## config.mk

```make
export PLATFORM = ihp-sg13g2
export DESIGN_NAME = spi_ms_seq_flat
export DESIGN_NICKNAME = d
export VERILOG_FILES = /design/src/rtl/spi_ms_seq_pkg.sv /design/src/rtl/spi_ms_seq_if.sv /design/src/rtl/spi_ms_seq_timer.sv /design/src/rtl/spi_ms_seq.sv /design/src/flat_wrapper.sv
export SDC_FILE = /design/constraint.sdc
export NUM_CORES = 1
export LEC_CHECK = 0
export BUFFER_PORTS_ARGS = -buffer_cell sg13g2_buf_2
export CORE_MARGIN = 24
export CORE_UTILIZATION = 57
export CTS_CLUSTER_SIZE = 7
export DETAILED_ROUTE_END_ITERATION = 16
export GPL_ROUTABILITY_DRIVEN = 0
export PLACE_DENSITY = 0.82
export RECOVER_POWER = 25
export SETUP_SLACK_MARGIN = 0.3
export SYNTH_ARGS = -nofsm -noshare
export SYNTH_HDL_FRONTEND = slang
export SYNTH_SLANG_ARGS = --single-unit
```

## constraint.sdc

```tcl
create_clock -name clk -period 1.6 [get_ports clk]
set_input_delay 0.32 -clock clk [delete_from_list [all_inputs] [get_ports clk]]
set_output_delay 0.32 -clock clk [all_outputs]
set_load 0.005 [all_outputs]
```

## src/rtl/spi_ms_seq_pkg.sv

```systemverilog
// Shared types, SFR map and frame-time helpers for the spi_ms master sequencer.
package spi_ms_seq_pkg;

  typedef enum logic [2:0] {
    StIdle,
    StCfgCtrl,
    StCfgExt,
    StCfgBaud,
    StLoad,
    StFrame,
    StGap,
    StRead
  } state_e;

  localparam logic [1:0] W_CTRL = 2'd0;
  localparam logic [1:0] W_EXT  = 2'd1;
  localparam logic [1:0] W_BAUD = 2'd2;
  localparam logic [1:0] W_DATA = 2'd3;
  localparam logic [2:0] R_DATA = 3'd3;

  localparam int unsigned CTRL_SPE  = 6;
  localparam int unsigned CTRL_MSTR = 4;
  localparam int unsigned CTRL_CPOL = 3;
  localparam int unsigned CTRL_CPHA = 2;

  localparam logic [7:0] EXT_VAL = 8'h01;

  localparam int unsigned TimerW = 15;

  function automatic logic [7:0] ctrl_byte(input logic [1:0] mode);
    logic [7:0] b;
    b            = '0;
    b[CTRL_SPE]  = 1'b1;
    b[CTRL_MSTR] = 1'b1;
    b[CTRL_CPOL] = mode[1];
    b[CTRL_CPHA] = mode[0];
    return b;
  endfunction

  function automatic logic [7:0] baud_byte(input logic [5:0] baud);
    return {1'b0, baud[5:3], 1'b0, baud[2:0]};
  endfunction

  // (SPPR+1) * 2^(SPR+1) * 8 + pad; the largest case is 16384 + pad, so 15 bits suffice.
  function automatic logic [TimerW-1:0] frame_cycles(input logic [5:0] baud,
                                                     input int unsigned pad = 3);
    logic [3:0] mult;
    logic [3:0] shamt;
    mult  = {1'b0, baud[5:3]} + 4'd1;
    shamt = {1'b0, baud[2:0]} + 4'd4;
    return (TimerW'(mult) << shamt) + TimerW'(pad);
  endfunction

endpackage

```

## src/rtl/spi_ms_seq_if.sv

```systemverilog
// Command/response bus plus spi_ms SFR and slave-select signals of the sequencer.
interface spi_ms_seq_if;

  logic       cmd_valid;
  logic       cmd_ready;
  logic [1:0] cmd_mode;
  logic [5:0] cmd_baud;
  logic [2:0] cmd_ss;
  logic [7:0] cmd_tx;
  logic       rsp_valid;
  logic [7:0] rsp_data;
  logic       busy;
  logic [1:0] sfraddr_w;
  logic       sfrwe;
  logic [7:0] spidata_o;
  logic [2:0] sfraddr_r;
  logic [7:0] sfr_data_i;
  logic [7:0] spssn_o;

  // master: the sequencer itself; slave: host plus spi_ms side.
  modport master (
    input  cmd_valid, cmd_mode, cmd_baud, cmd_ss, cmd_tx, sfr_data_i,
    output cmd_ready, rsp_valid, rsp_data, busy, sfraddr_w, sfrwe, spidata_o, sfraddr_r,
           spssn_o
  );

  modport slave (
    output cmd_valid, cmd_mode, cmd_baud, cmd_ss, cmd_tx, sfr_data_i,
    input  cmd_ready, rsp_valid, rsp_data, busy, sfraddr_w, sfrwe, spidata_o, sfraddr_r,
           spssn_o
  );

endinterface

```

## src/rtl/spi_ms_seq_timer.sv

```systemverilog
// Loadable down-counter with zero flag; times write holds, the frame and the gap.
module spi_ms_seq_timer
  import spi_ms_seq_pkg::*;
(
  input  logic              clk,
  input  logic              rst,
  input  logic              load,
  input  logic [TimerW-1:0] load_val,
  output logic              zero
);

  localparam logic [TimerW-1:0] One = TimerW'(1);

  logic [TimerW-1:0] cnt_q, cnt_d;

  always_comb begin
    cnt_d = cnt_q;
    if (load) begin
      cnt_d = load_val;
    end else if (cnt_q != '0) begin
      cnt_d = cnt_q - One;
    end
  end

  always_ff @(posedge clk) begin
    if (rst) begin
      cnt_q <= '0;
    end else begin
      cnt_q <= cnt_d;
    end
  end

  assign zero = (cnt_q == '0);

endmodule

```

## src/rtl/spi_ms_seq.sv

```systemverilog
// Sequencer driving an spi_ms master: programs config (cached), loads TX, runs one
// selected frame, then returns the received byte.
module spi_ms_seq
  import spi_ms_seq_pkg::*;
#(
  parameter int unsigned WR_HOLD   = 2,
  parameter int unsigned SS_GAP    = 10,
  parameter int unsigned FRAME_PAD = 3
) (
  input logic          clk,
  input logic          rst,
  spi_ms_seq_if.master bus
);

  // Each phase lasts N cycles: the timer is loaded with N-1 on entry and the
  // phase ends in the cycle it reads zero.
  localparam logic [TimerW-1:0] HoldLd = TimerW'(WR_HOLD - 1);
  localparam logic [TimerW-1:0] GapLd  = TimerW'(SS_GAP - 1);

  state_e state_q, state_d;

  logic [1:0] mode_q;
  logic [5:0] baud_q;
  logic [2:0] ss_q;
  logic [7:0] tx_q;
  logic       cache_vld_q;
  logic [1:0] cache_mode_q;
  logic [5:0] cache_baud_q;
  logic [7:0] rsp_data_q;

  logic              accept;
  logic              cfg_needed;
  logic              cache_upd;
  logic              rsp_cap;
  logic              tmr_load;
  logic              tmr_zero;
  logic [TimerW-1:0] tmr_val;

  assign cfg_needed = !cache_vld_q || (bus.cmd_mode != cache_mode_q) ||
                      (bus.cmd_baud != cache_baud_q);

  spi_ms_seq_timer u_timer (
    .clk     (clk),
    .rst     (rst),
    .load    (tmr_load),
    .load_val(tmr_val),
    .zero    (tmr_zero)
  );

  always_comb begin
    state_d   = state_q;
    accept    = 1'b0;
    cache_upd = 1'b0;
    rsp_cap   = 1'b0;
    tmr_load  = 1'b0;
    tmr_val   = HoldLd;
    unique case (state_q)
      StIdle: begin
        if (bus.cmd_valid) begin
          accept   = 1'b1;
          tmr_load = 1'b1;
          state_d  = cfg_needed ? StCfgCtrl : StLoad;
        end
      end
      StCfgCtrl: begin
        if (tmr_zero) begin
          tmr_load = 1'b1;
          state_d  = StCfgExt;
        end
      end
      StCfgExt: begin
        if (tmr_zero) begin
          tmr_load = 1'b1;
          state_d  = StCfgBaud;
        end
      end
      StCfgBaud: begin
        if (tmr_zero) begin
          tmr_load  = 1'b1;
          cache_upd = 1'b1;
          state_d   = StLoad;
        end
      end
      StLoad: begin
        if (tmr_zero) begin
          tmr_load = 1'b1;
          tmr_val  = frame_cycles(baud_q, FRAME_PAD) - TimerW'(1);
          state_d  = StFrame;
        end
      end
      StFrame: begin
        if (tmr_zero) begin
          tmr_load = 1'b1;
          tmr_val  = GapLd;
          state_d  = StGap;
        end
      end
      StGap: begin
        // RX register has been addressed for the whole gap; latch it so rsp_data is
        // already valid during the rsp_valid cycle.
        if (tmr_zero) begin
          rsp_cap = 1'b1;
          state_d = StRead;
        end
      end
      StRead: begin
        state_d = StIdle;
      end
      default: begin
        state_d = StIdle;
      end
    endcase
  end

  always_comb begin
    bus.cmd_ready = (state_q == StIdle);
    bus.busy      = (state_q != StIdle);
    bus.rsp_valid = (state_q == StRead);
    bus.rsp_data  = rsp_data_q;
    bus.sfrwe     = 1'b0;
    bus.sfraddr_w = W_CTRL;
    bus.spidata_o = 8'h00;
    bus.sfraddr_r = 3'd0;
    bus.spssn_o   = 8'hFF;
    unique case (state_q)
      StCfgCtrl: begin
        bus.sfrwe     = 1'b1;
        bus.sfraddr_w = W_CTRL;
        bus.spidata_o = ctrl_byte(mode_q);
      end
      StCfgExt: begin
        bus.sfrwe     = 1'b1;
        bus.sfraddr_w = W_EXT;
        bus.spidata_o = EXT_VAL;
      end
      StCfgBaud: begin
        bus.sfrwe     = 1'b1;
        bus.sfraddr_w = W_BAUD;
        bus.spidata_o = baud_byte(baud_q);
      end
      StLoad: begin
        bus.sfrwe     = 1'b1;
        bus.sfraddr_w = W_DATA;
        bus.spidata_o = tx_q;
      end
      StFrame: begin
        bus.spssn_o = ~(8'b1 << ss_q);
      end
      StGap, StRead: begin
        bus.sfraddr_r = R_DATA;
      end
      default: begin
      end
    endcase
  end

  always_ff @(posedge clk) begin
    if (rst) begin
      state_q      <= StIdle;
      mode_q       <= '0;
      baud_q       <= '0;
      ss_q         <= '0;
      tx_q         <= '0;
      cache_vld_q  <= 1'b0;
      cache_mode_q <= '0;
      cache_baud_q <= '0;
      rsp_data_q   <= '0;
    end else begin
      state_q <= state_d;
      if (accept) begin
        mode_q <= bus.cmd_mode;
        baud_q <= bus.cmd_baud;
        ss_q   <= bus.cmd_ss;
        tx_q   <= bus.cmd_tx;
      end
      if (cache_upd) begin
        cache_vld_q  <= 1'b1;
        cache_mode_q <= mode_q;
        cache_baud_q <= baud_q;
      end
      if (rsp_cap) begin
        rsp_data_q <= bus.sfr_data_i;
      end
    end
  end

endmodule

```

## src/flat_wrapper.sv

```systemverilog
// flat-port wrapper written by rule: the top's interface ports become plain ports
module spi_ms_seq_flat import spi_ms_seq_pkg::*;
#(
  parameter int unsigned WR_HOLD   = 2,
  parameter int unsigned SS_GAP    = 10,
  parameter int unsigned FRAME_PAD = 3
)
  (clk, rst, bus_cmd_valid, bus_cmd_mode, bus_cmd_baud, bus_cmd_ss, bus_cmd_tx, bus_sfr_data_i, bus_cmd_ready, bus_rsp_valid, bus_rsp_data, bus_busy, bus_sfraddr_w, bus_sfrwe, bus_spidata_o, bus_sfraddr_r, bus_spssn_o);
  spi_ms_seq_if bus_i ();
  input logic clk;
  input logic rst;
  input wire logic [$bits(bus_i.cmd_valid)-1:0] bus_cmd_valid;
  input wire logic [$bits(bus_i.cmd_mode)-1:0] bus_cmd_mode;
  input wire logic [$bits(bus_i.cmd_baud)-1:0] bus_cmd_baud;
  input wire logic [$bits(bus_i.cmd_ss)-1:0] bus_cmd_ss;
  input wire logic [$bits(bus_i.cmd_tx)-1:0] bus_cmd_tx;
  input wire logic [$bits(bus_i.sfr_data_i)-1:0] bus_sfr_data_i;
  output wire logic [$bits(bus_i.cmd_ready)-1:0] bus_cmd_ready;
  output wire logic [$bits(bus_i.rsp_valid)-1:0] bus_rsp_valid;
  output wire logic [$bits(bus_i.rsp_data)-1:0] bus_rsp_data;
  output wire logic [$bits(bus_i.busy)-1:0] bus_busy;
  output wire logic [$bits(bus_i.sfraddr_w)-1:0] bus_sfraddr_w;
  output wire logic [$bits(bus_i.sfrwe)-1:0] bus_sfrwe;
  output wire logic [$bits(bus_i.spidata_o)-1:0] bus_spidata_o;
  output wire logic [$bits(bus_i.sfraddr_r)-1:0] bus_sfraddr_r;
  output wire logic [$bits(bus_i.spssn_o)-1:0] bus_spssn_o;
  assign bus_i.cmd_valid = bus_cmd_valid;
  assign bus_i.cmd_mode = bus_cmd_mode;
  assign bus_i.cmd_baud = bus_cmd_baud;
  assign bus_i.cmd_ss = bus_cmd_ss;
  assign bus_i.cmd_tx = bus_cmd_tx;
  assign bus_i.sfr_data_i = bus_sfr_data_i;
  assign bus_cmd_ready = bus_i.cmd_ready;
  assign bus_rsp_valid = bus_i.rsp_valid;
  assign bus_rsp_data = bus_i.rsp_data;
  assign bus_busy = bus_i.busy;
  assign bus_sfraddr_w = bus_i.sfraddr_w;
  assign bus_sfrwe = bus_i.sfrwe;
  assign bus_spidata_o = bus_i.spidata_o;
  assign bus_sfraddr_r = bus_i.sfraddr_r;
  assign bus_spssn_o = bus_i.spssn_o;
  spi_ms_seq #(.WR_HOLD(WR_HOLD), .SS_GAP(SS_GAP), .FRAME_PAD(FRAME_PAD)) u_core (.clk(clk), .rst(rst), .bus(bus_i));
endmodule
```

=== Word level (Yosys, flattened, before mapping) ===
Index checks and enable logic that the tools add are counted.

* Register bits: 54
* Bits in latches: 0
* Bits in writable memories: 0
* ROM bits: 0
* Word-level logic and storage cells: 71
* Memories kept: 0

* Add/sub/neg operators: 5
* Multiply operators: 0
* Divide/modulo/power cells: 0
* Order comparisons: 0
* Eq/ne operators: 16
* Shift operators: 2
* Mux-type cells: 25
* Bitwise gates (word level): 1
* Reduce and logical (&&, ||, !) cells: 12

{| class="wikitable"
|+ Operators by type and width
! kind !! number
|-
| $mux W15 || 3
|-
| $pmux W8 S4 || 1
|-
| $pmux W15 S2 || 1
|-
| $sub A15 B1 Y15 const B || 2
|-
| $mux W3 || 8
|-
| $pmux W3 S8 || 1
|-
| $add A15 B2 Y15 const B || 1
|-
| $logic_not A15 Y1 || 1
|-
| $reduce_bool A15 Y1 || 1
|-
| $shl A4 B4 Y15 || 1
|-
| $eq A3 B3 Y1 const B || 4
|-
| $ne A2 B1 Y1 const B || 6
|-
| $mux W8 || 1
|-
| $not A8 Y8 || 1
|-
| $shl A1 B3 Y8 const A || 1
|-
| $reduce_and A7 Y1 || 1
|-
| $eq A3 B2 Y1 const B || 2
|-
| $mux W1 || 6
|-
| $ne A6 B6 Y1 || 1
|-
| $pmux W2 S3 || 1
|-
| $reduce_or A5 Y1 || 1
|-
| $add A3 B1 Y4 const B || 1
|-
| $add A3 B3 Y4 const B || 1
|-
| $mux W4 || 1
|-
| 12 further kinds || 13
|}

=== Logic depth before layout (Yosys ltp) ===
* Depth in word-level cells: 7
* Gate-level depth with buffers: 10

=== Cells and area by module ===
A second synthesis with hierarchy kept.

* Cell total of the unflattened synthesis: 418
* Area total of the unflattened synthesis: 5981.8 sq um

{| class="wikitable"
|+ Modules (own cells, without submodules)
! module !! instances !! cells an instance !! area an instance (sq um)
|-
| spi_ms_seq || 1 || 322 || 4457.9
|-
| spi_ms_seq_timer || 1 || 96 || 1523.9
|}

=== Worst setup path after synthesis ===
Ideal clock, no wire load.

* Kind: reg2reg
* Start: reg u_core.u_timer.cnt_q[0]
* End: reg u_core.u_timer.cnt_q[13]
* Library setup time: 124 ps
* Data arrival time: 1094 ps
* Required time: 1476 ps
* Path slack: 382 ps
* Cell stages (with the launch flop): 7
* Clock period less this slack: 1218 ps
* Cells stage by stage: dfrbpq_1 > nor4_2 > and4_1 > buf_8 > and3_2 > nand3b_1 > a21oi_1

* Word-level cells in the longest chain between the ends: 4
* Elaborated cells between the ends (all ways): 10

{| class="wikitable"
|+ RTL lines
! item !! line !! RTL
|-
| start, declared || spi_ms_seq_timer.sv:14 || <nowiki>logic [TimerW-1:0] cnt_q, cnt_d;</nowiki>
|-
| start signal, assigned || spi_ms_seq_timer.sv:29 || <nowiki>cnt_q <= cnt_d;</nowiki>
|-
| branches (longest 4 deep; another with $sub A15 B1 Y15) || -- ||
|}

Several ways; the timed one is not identified. The select of a mux whose other input is x is not followed.
A chain may end at the register's enable or synchronous reset.

=== Final worst setup path ===
* Start: reg u_core.u_timer.cnt_q[3]
* End: reg u_core.rsp_data_q[2], in the netlist u_core.bus.rsp_data[2]

* Word-level cells in the longest chain between the ends: 3

{| class="wikitable"
|+ RTL lines
! item !! line !! RTL
|-
| $logic_not A15 Y1 || spi_ms_seq_timer.sv:33 || <nowiki>assign zero = (cnt_q == '0);</nowiki>
|-
| $mux W1 || spi_ms_seq.sv:101 || <nowiki>if (tmr_zero) begin</nowiki>
|-
| $mux W1 || spi_ms_seq.sv:57 || <nowiki>unique case (state_q)</nowiki>
|-
| end signal, assigned || spi_ms_seq.sv:182 || <nowiki>rsp_data_q <= bus.sfr_data_i;</nowiki>
|-
| end, declared || spi_ms_seq.sv:29 || <nowiki>logic [7:0] rsp_data_q;</nowiki>
|}

Every way passes these cells.

==> impl_metrics.env <==
export IMPL_fin_nets=600
export IMPL_ctsHoldBuffers=0
export IMPL_synth_area_leader_cell="dfrbpq_1"
export IMPL_antenna_found_initial=0
export IMPL_grt_max_degree=9
export IMPL_synthMostInstantiatedCell="nand2_1"
export IMPL_clock_latency_ns=0.24
export IMPL_power_frac_clock_pct=11.3
export IMPL_gr_usage_all_layers_pct=8.58
export IMPL_core_um2=9910
export IMPL_wl_per_cell_um=25.1
export IMPL_synthFlopType="dfrbpq_1"
export IMPL_peakVddDrop_uv=17300
export IMPL_root_buffer="buf_4"
export IMPL_critPathMaxFanout=8
export IMPL_portBuffers=61
export IMPL_slew_headroom_pct=87.2
export IMPL_ys_ff_latch=54
export IMPL_grt_pass1_wl_mm=21.2
export IMPL_drv_fanout=0
export IMPL_hold_viol=0
export IMPL_area_delta_synth_final_pct=27.6
export IMPL_clk_pin_slew_ns=0.05
export IMPL_drt_initial_drc_count=345
export IMPL_required_ns=1.71
export IMPL_clock_sinks=54
export IMPL_netlist_area_leader_share_pct=45.4
export IMPL_cts_tree="done"
export IMPL_cts_buffer_depth=2
export IMPL_yosysWarningCount=1
export IMPL_ys_seq_area_share_pct=45.4
export IMPL_die_w_um=149
export IMPL_netlist_instances=397
export IMPL_dp_cells=518
export IMPL_initial_core_util_pct=58.9
export IMPL_intPower_w=0.00317
export IMPL_dp_hpwl_mm=10.2
export IMPL_rsz0062_at_grt="yes"
export IMPL_status="complete, no violations"
export IMPL_p_switching_w=0.00138
export IMPL_synth_area_leaders="dfrbpq_1 (45%), nand2_1 (12%), a21oi_1 (8.9%)"
export IMPL_num_antenna_cells=0
export IMPL_vias=3398
export IMPL_die_h_um=149
export IMPL_min_period_ns=1.47
export IMPL_drv_slew=0
export IMPL_worst_pin_slew_ns=0.321
export IMPL_holdCritPathClass="in -> reg"
export IMPL_finalInstanceArea_um2=7440
export IMPL_sw_frac_of_total_pct=30.4
export IMPL_io_pins=63
export IMPL_grt_pass1_vias=3190
export IMPL_seqPwrFrac_pct=50.0
export IMPL_p_comb_share_pct=38.7
export IMPL_dieArea_um2=22200
export IMPL_startpoint_type="register"
export IMPL_drv_cap=0
export IMPL_tns_ns=0
export IMPL_fin_worst_skew_ns=0.0122
export IMPL_final_cells=570
export IMPL_drive_gt1_share_pct=22.3
export IMPL_cts_made_buffers=9
export IMPL_antenna_left=0
export IMPL_drc=0
export IMPL_period_share_pct=91.9
export IMPL_setup_viol=0
export IMPL_synth_distinct_cells=34
export IMPL_num_rows=26
export IMPL_tap_cell_count=0
export IMPL_avgViaCountPerCell=5.96
export IMPL_totalWireLength_mm=14.3
export IMPL_ctsHtreeMaxLevel=3
export IMPL_dpl_cell_area_um2=6740
export IMPL_synth_commonest_cells="nand2_1 (93), a21oi_1 (57), dfrbpq_1 (54), nor2_1 (21)"
export IMPL_synth_avg_cell_area_um2=14.7
export IMPL_worstSetupPathType="reg -> reg"
export IMPL_cp_data_arrival_time_ns=1.58
export IMPL_p_leak_nw=198
export IMPL_end_kind="register"
export IMPL_cellPowerDensity_nw_per_um2=612
export IMPL_globalRouteOverflowTotal=0
export IMPL_fmax_ghz=0.680
export IMPL_drt_pass1_iterations=4
export IMPL_netlist_area_um2=5830
registers in the layout, summed over array words and instances (netlist names), 3 cells and up:
| register | cells |
|---|---|
| u_core.baud_q | 6 |
| u_core.state_q | 3 |
| u_core.u_timer.cnt_q | 15 |
| u_core.tx_q | 8 |
| u_core.ss_q | 3 |
| u_core.cache_baud_q | 6 |
| u_core.bus.rsp_data | 8 |
per-stage QoR:
stage	power, W	utilization (%)	setup WS [ns]	hold slack [ns]
detailed placement	0.00359	68.0	0.149	0.291
CTS	0.00425	72.5	0.286	0.238
floorplan	0.00327	-	0.382	0.270
global route	0.00479	75.1	0.0837	0.234
finish	0.00455	75.1	0.129	0.252
global placement	0.00355	68.0	0.213	0.286
power by group through the flow:
| stage | clock network (W) | logic (W) | registers, W |
|---|---|---|---|
| finish | 0.000515 | 0.00176 | 0.00227 |
| global route | 0.000577 | 0.00192 | 0.00229 |
| CTS | 0.000517 | 0.00147 | 0.00226 |
| detailed placement | 0 | 0.00131 | 0.00228 |
| global placement | 0 | 0.00128 | 0.00227 |
| floorplan | 0 | 0.00104 | 0.00223 |
timing repair:
action	4_1_cts	5_1_grt
setup endpoints to repair	56	74
resized for setup	34	42
pin swaps	10	26
setup buffers	19	22
hold endpoints to repair	0	0
routing by layer:
metal / wire (µm) / global-route usage (%) / share of wire (%) / vias up
Metal2: 7860 / 24.2 / 55 / 1545
Metal4: 1150 / 0.566 / 8.0 / 5
Metal1: - / - / - / 1668
Metal5: 31 / 0 / 0.22 / -
Metal3: 5280 / 11.2 / 37 / 180
final cells by class:
type,count,area [µm²]
Timing Repair Buffer,138,1240
Clock buffer,9,131
Inverter,13,76.2
Fill cell,442,2470
Multi-Input combinational cell,299,2920
Clock inverter,2,10.9
Tie cell,55,399
Sequential cell,54,2660
path summary, 6_finish.rpt:
check	startpoint	endpoint	slack, ns	cells past startpoint
worst max-delay path	u_core.u_timer.cnt_q[3]	u_core.bus.rsp_data[2]	0.13	7
worst min-delay path	rst	u_core.u_timer.cnt_q[3]	0.25	2
worst max register to register	u_core.u_timer.cnt_q[3]	u_core.bus.rsp_data[2]	0.13	7
worst min register to register	u_core.bus.rsp_data[0]	u_core.bus.rsp_data[0]	0.30	2
logic make-up (layout without fill, tap and decap cells):
group	count (synthesis)	in the layout	share of synthesized area [%]
xor gates and xnor gates	19	19	4.73
AOI/OAI and AO/OA	85	85	13.8
and+or+nand+nor	190	190	28.0
DFF	54	54	45.4
buffers and inverters	42	162	6.35
other	2	55	0.249
muxes	5	5	1.56
cell usage in the layout, fill, tap and decap left out, drive strengths merged, types with 9 or more instances in the layout:
| cell | instances |
|---|---|
| a21oi | 57 |
| a22oi | 10 |
| buf | 147 |
| dfrbpq | 54 |
| inv | 15 |
| nand2 | 93 |
| nand2b | 16 |
| nand3 | 10 |
| nor2 | 21 |
| nor3 | 9 |
| o21ai | 15 |
| tiehi | 54 |
| xnor2 | 14 |
worst max-delay path: stages (launching register included):
cell and delay [ns]:
dfrbpq_1 0.21, nor4_1 0.31, and4_1 0.28, buf_8 0.10, nand3_1 0.09, buf_1 0.17
nand2_1 0.10, a21oi_2 0.08
Power figures use the tool's default switching activity.
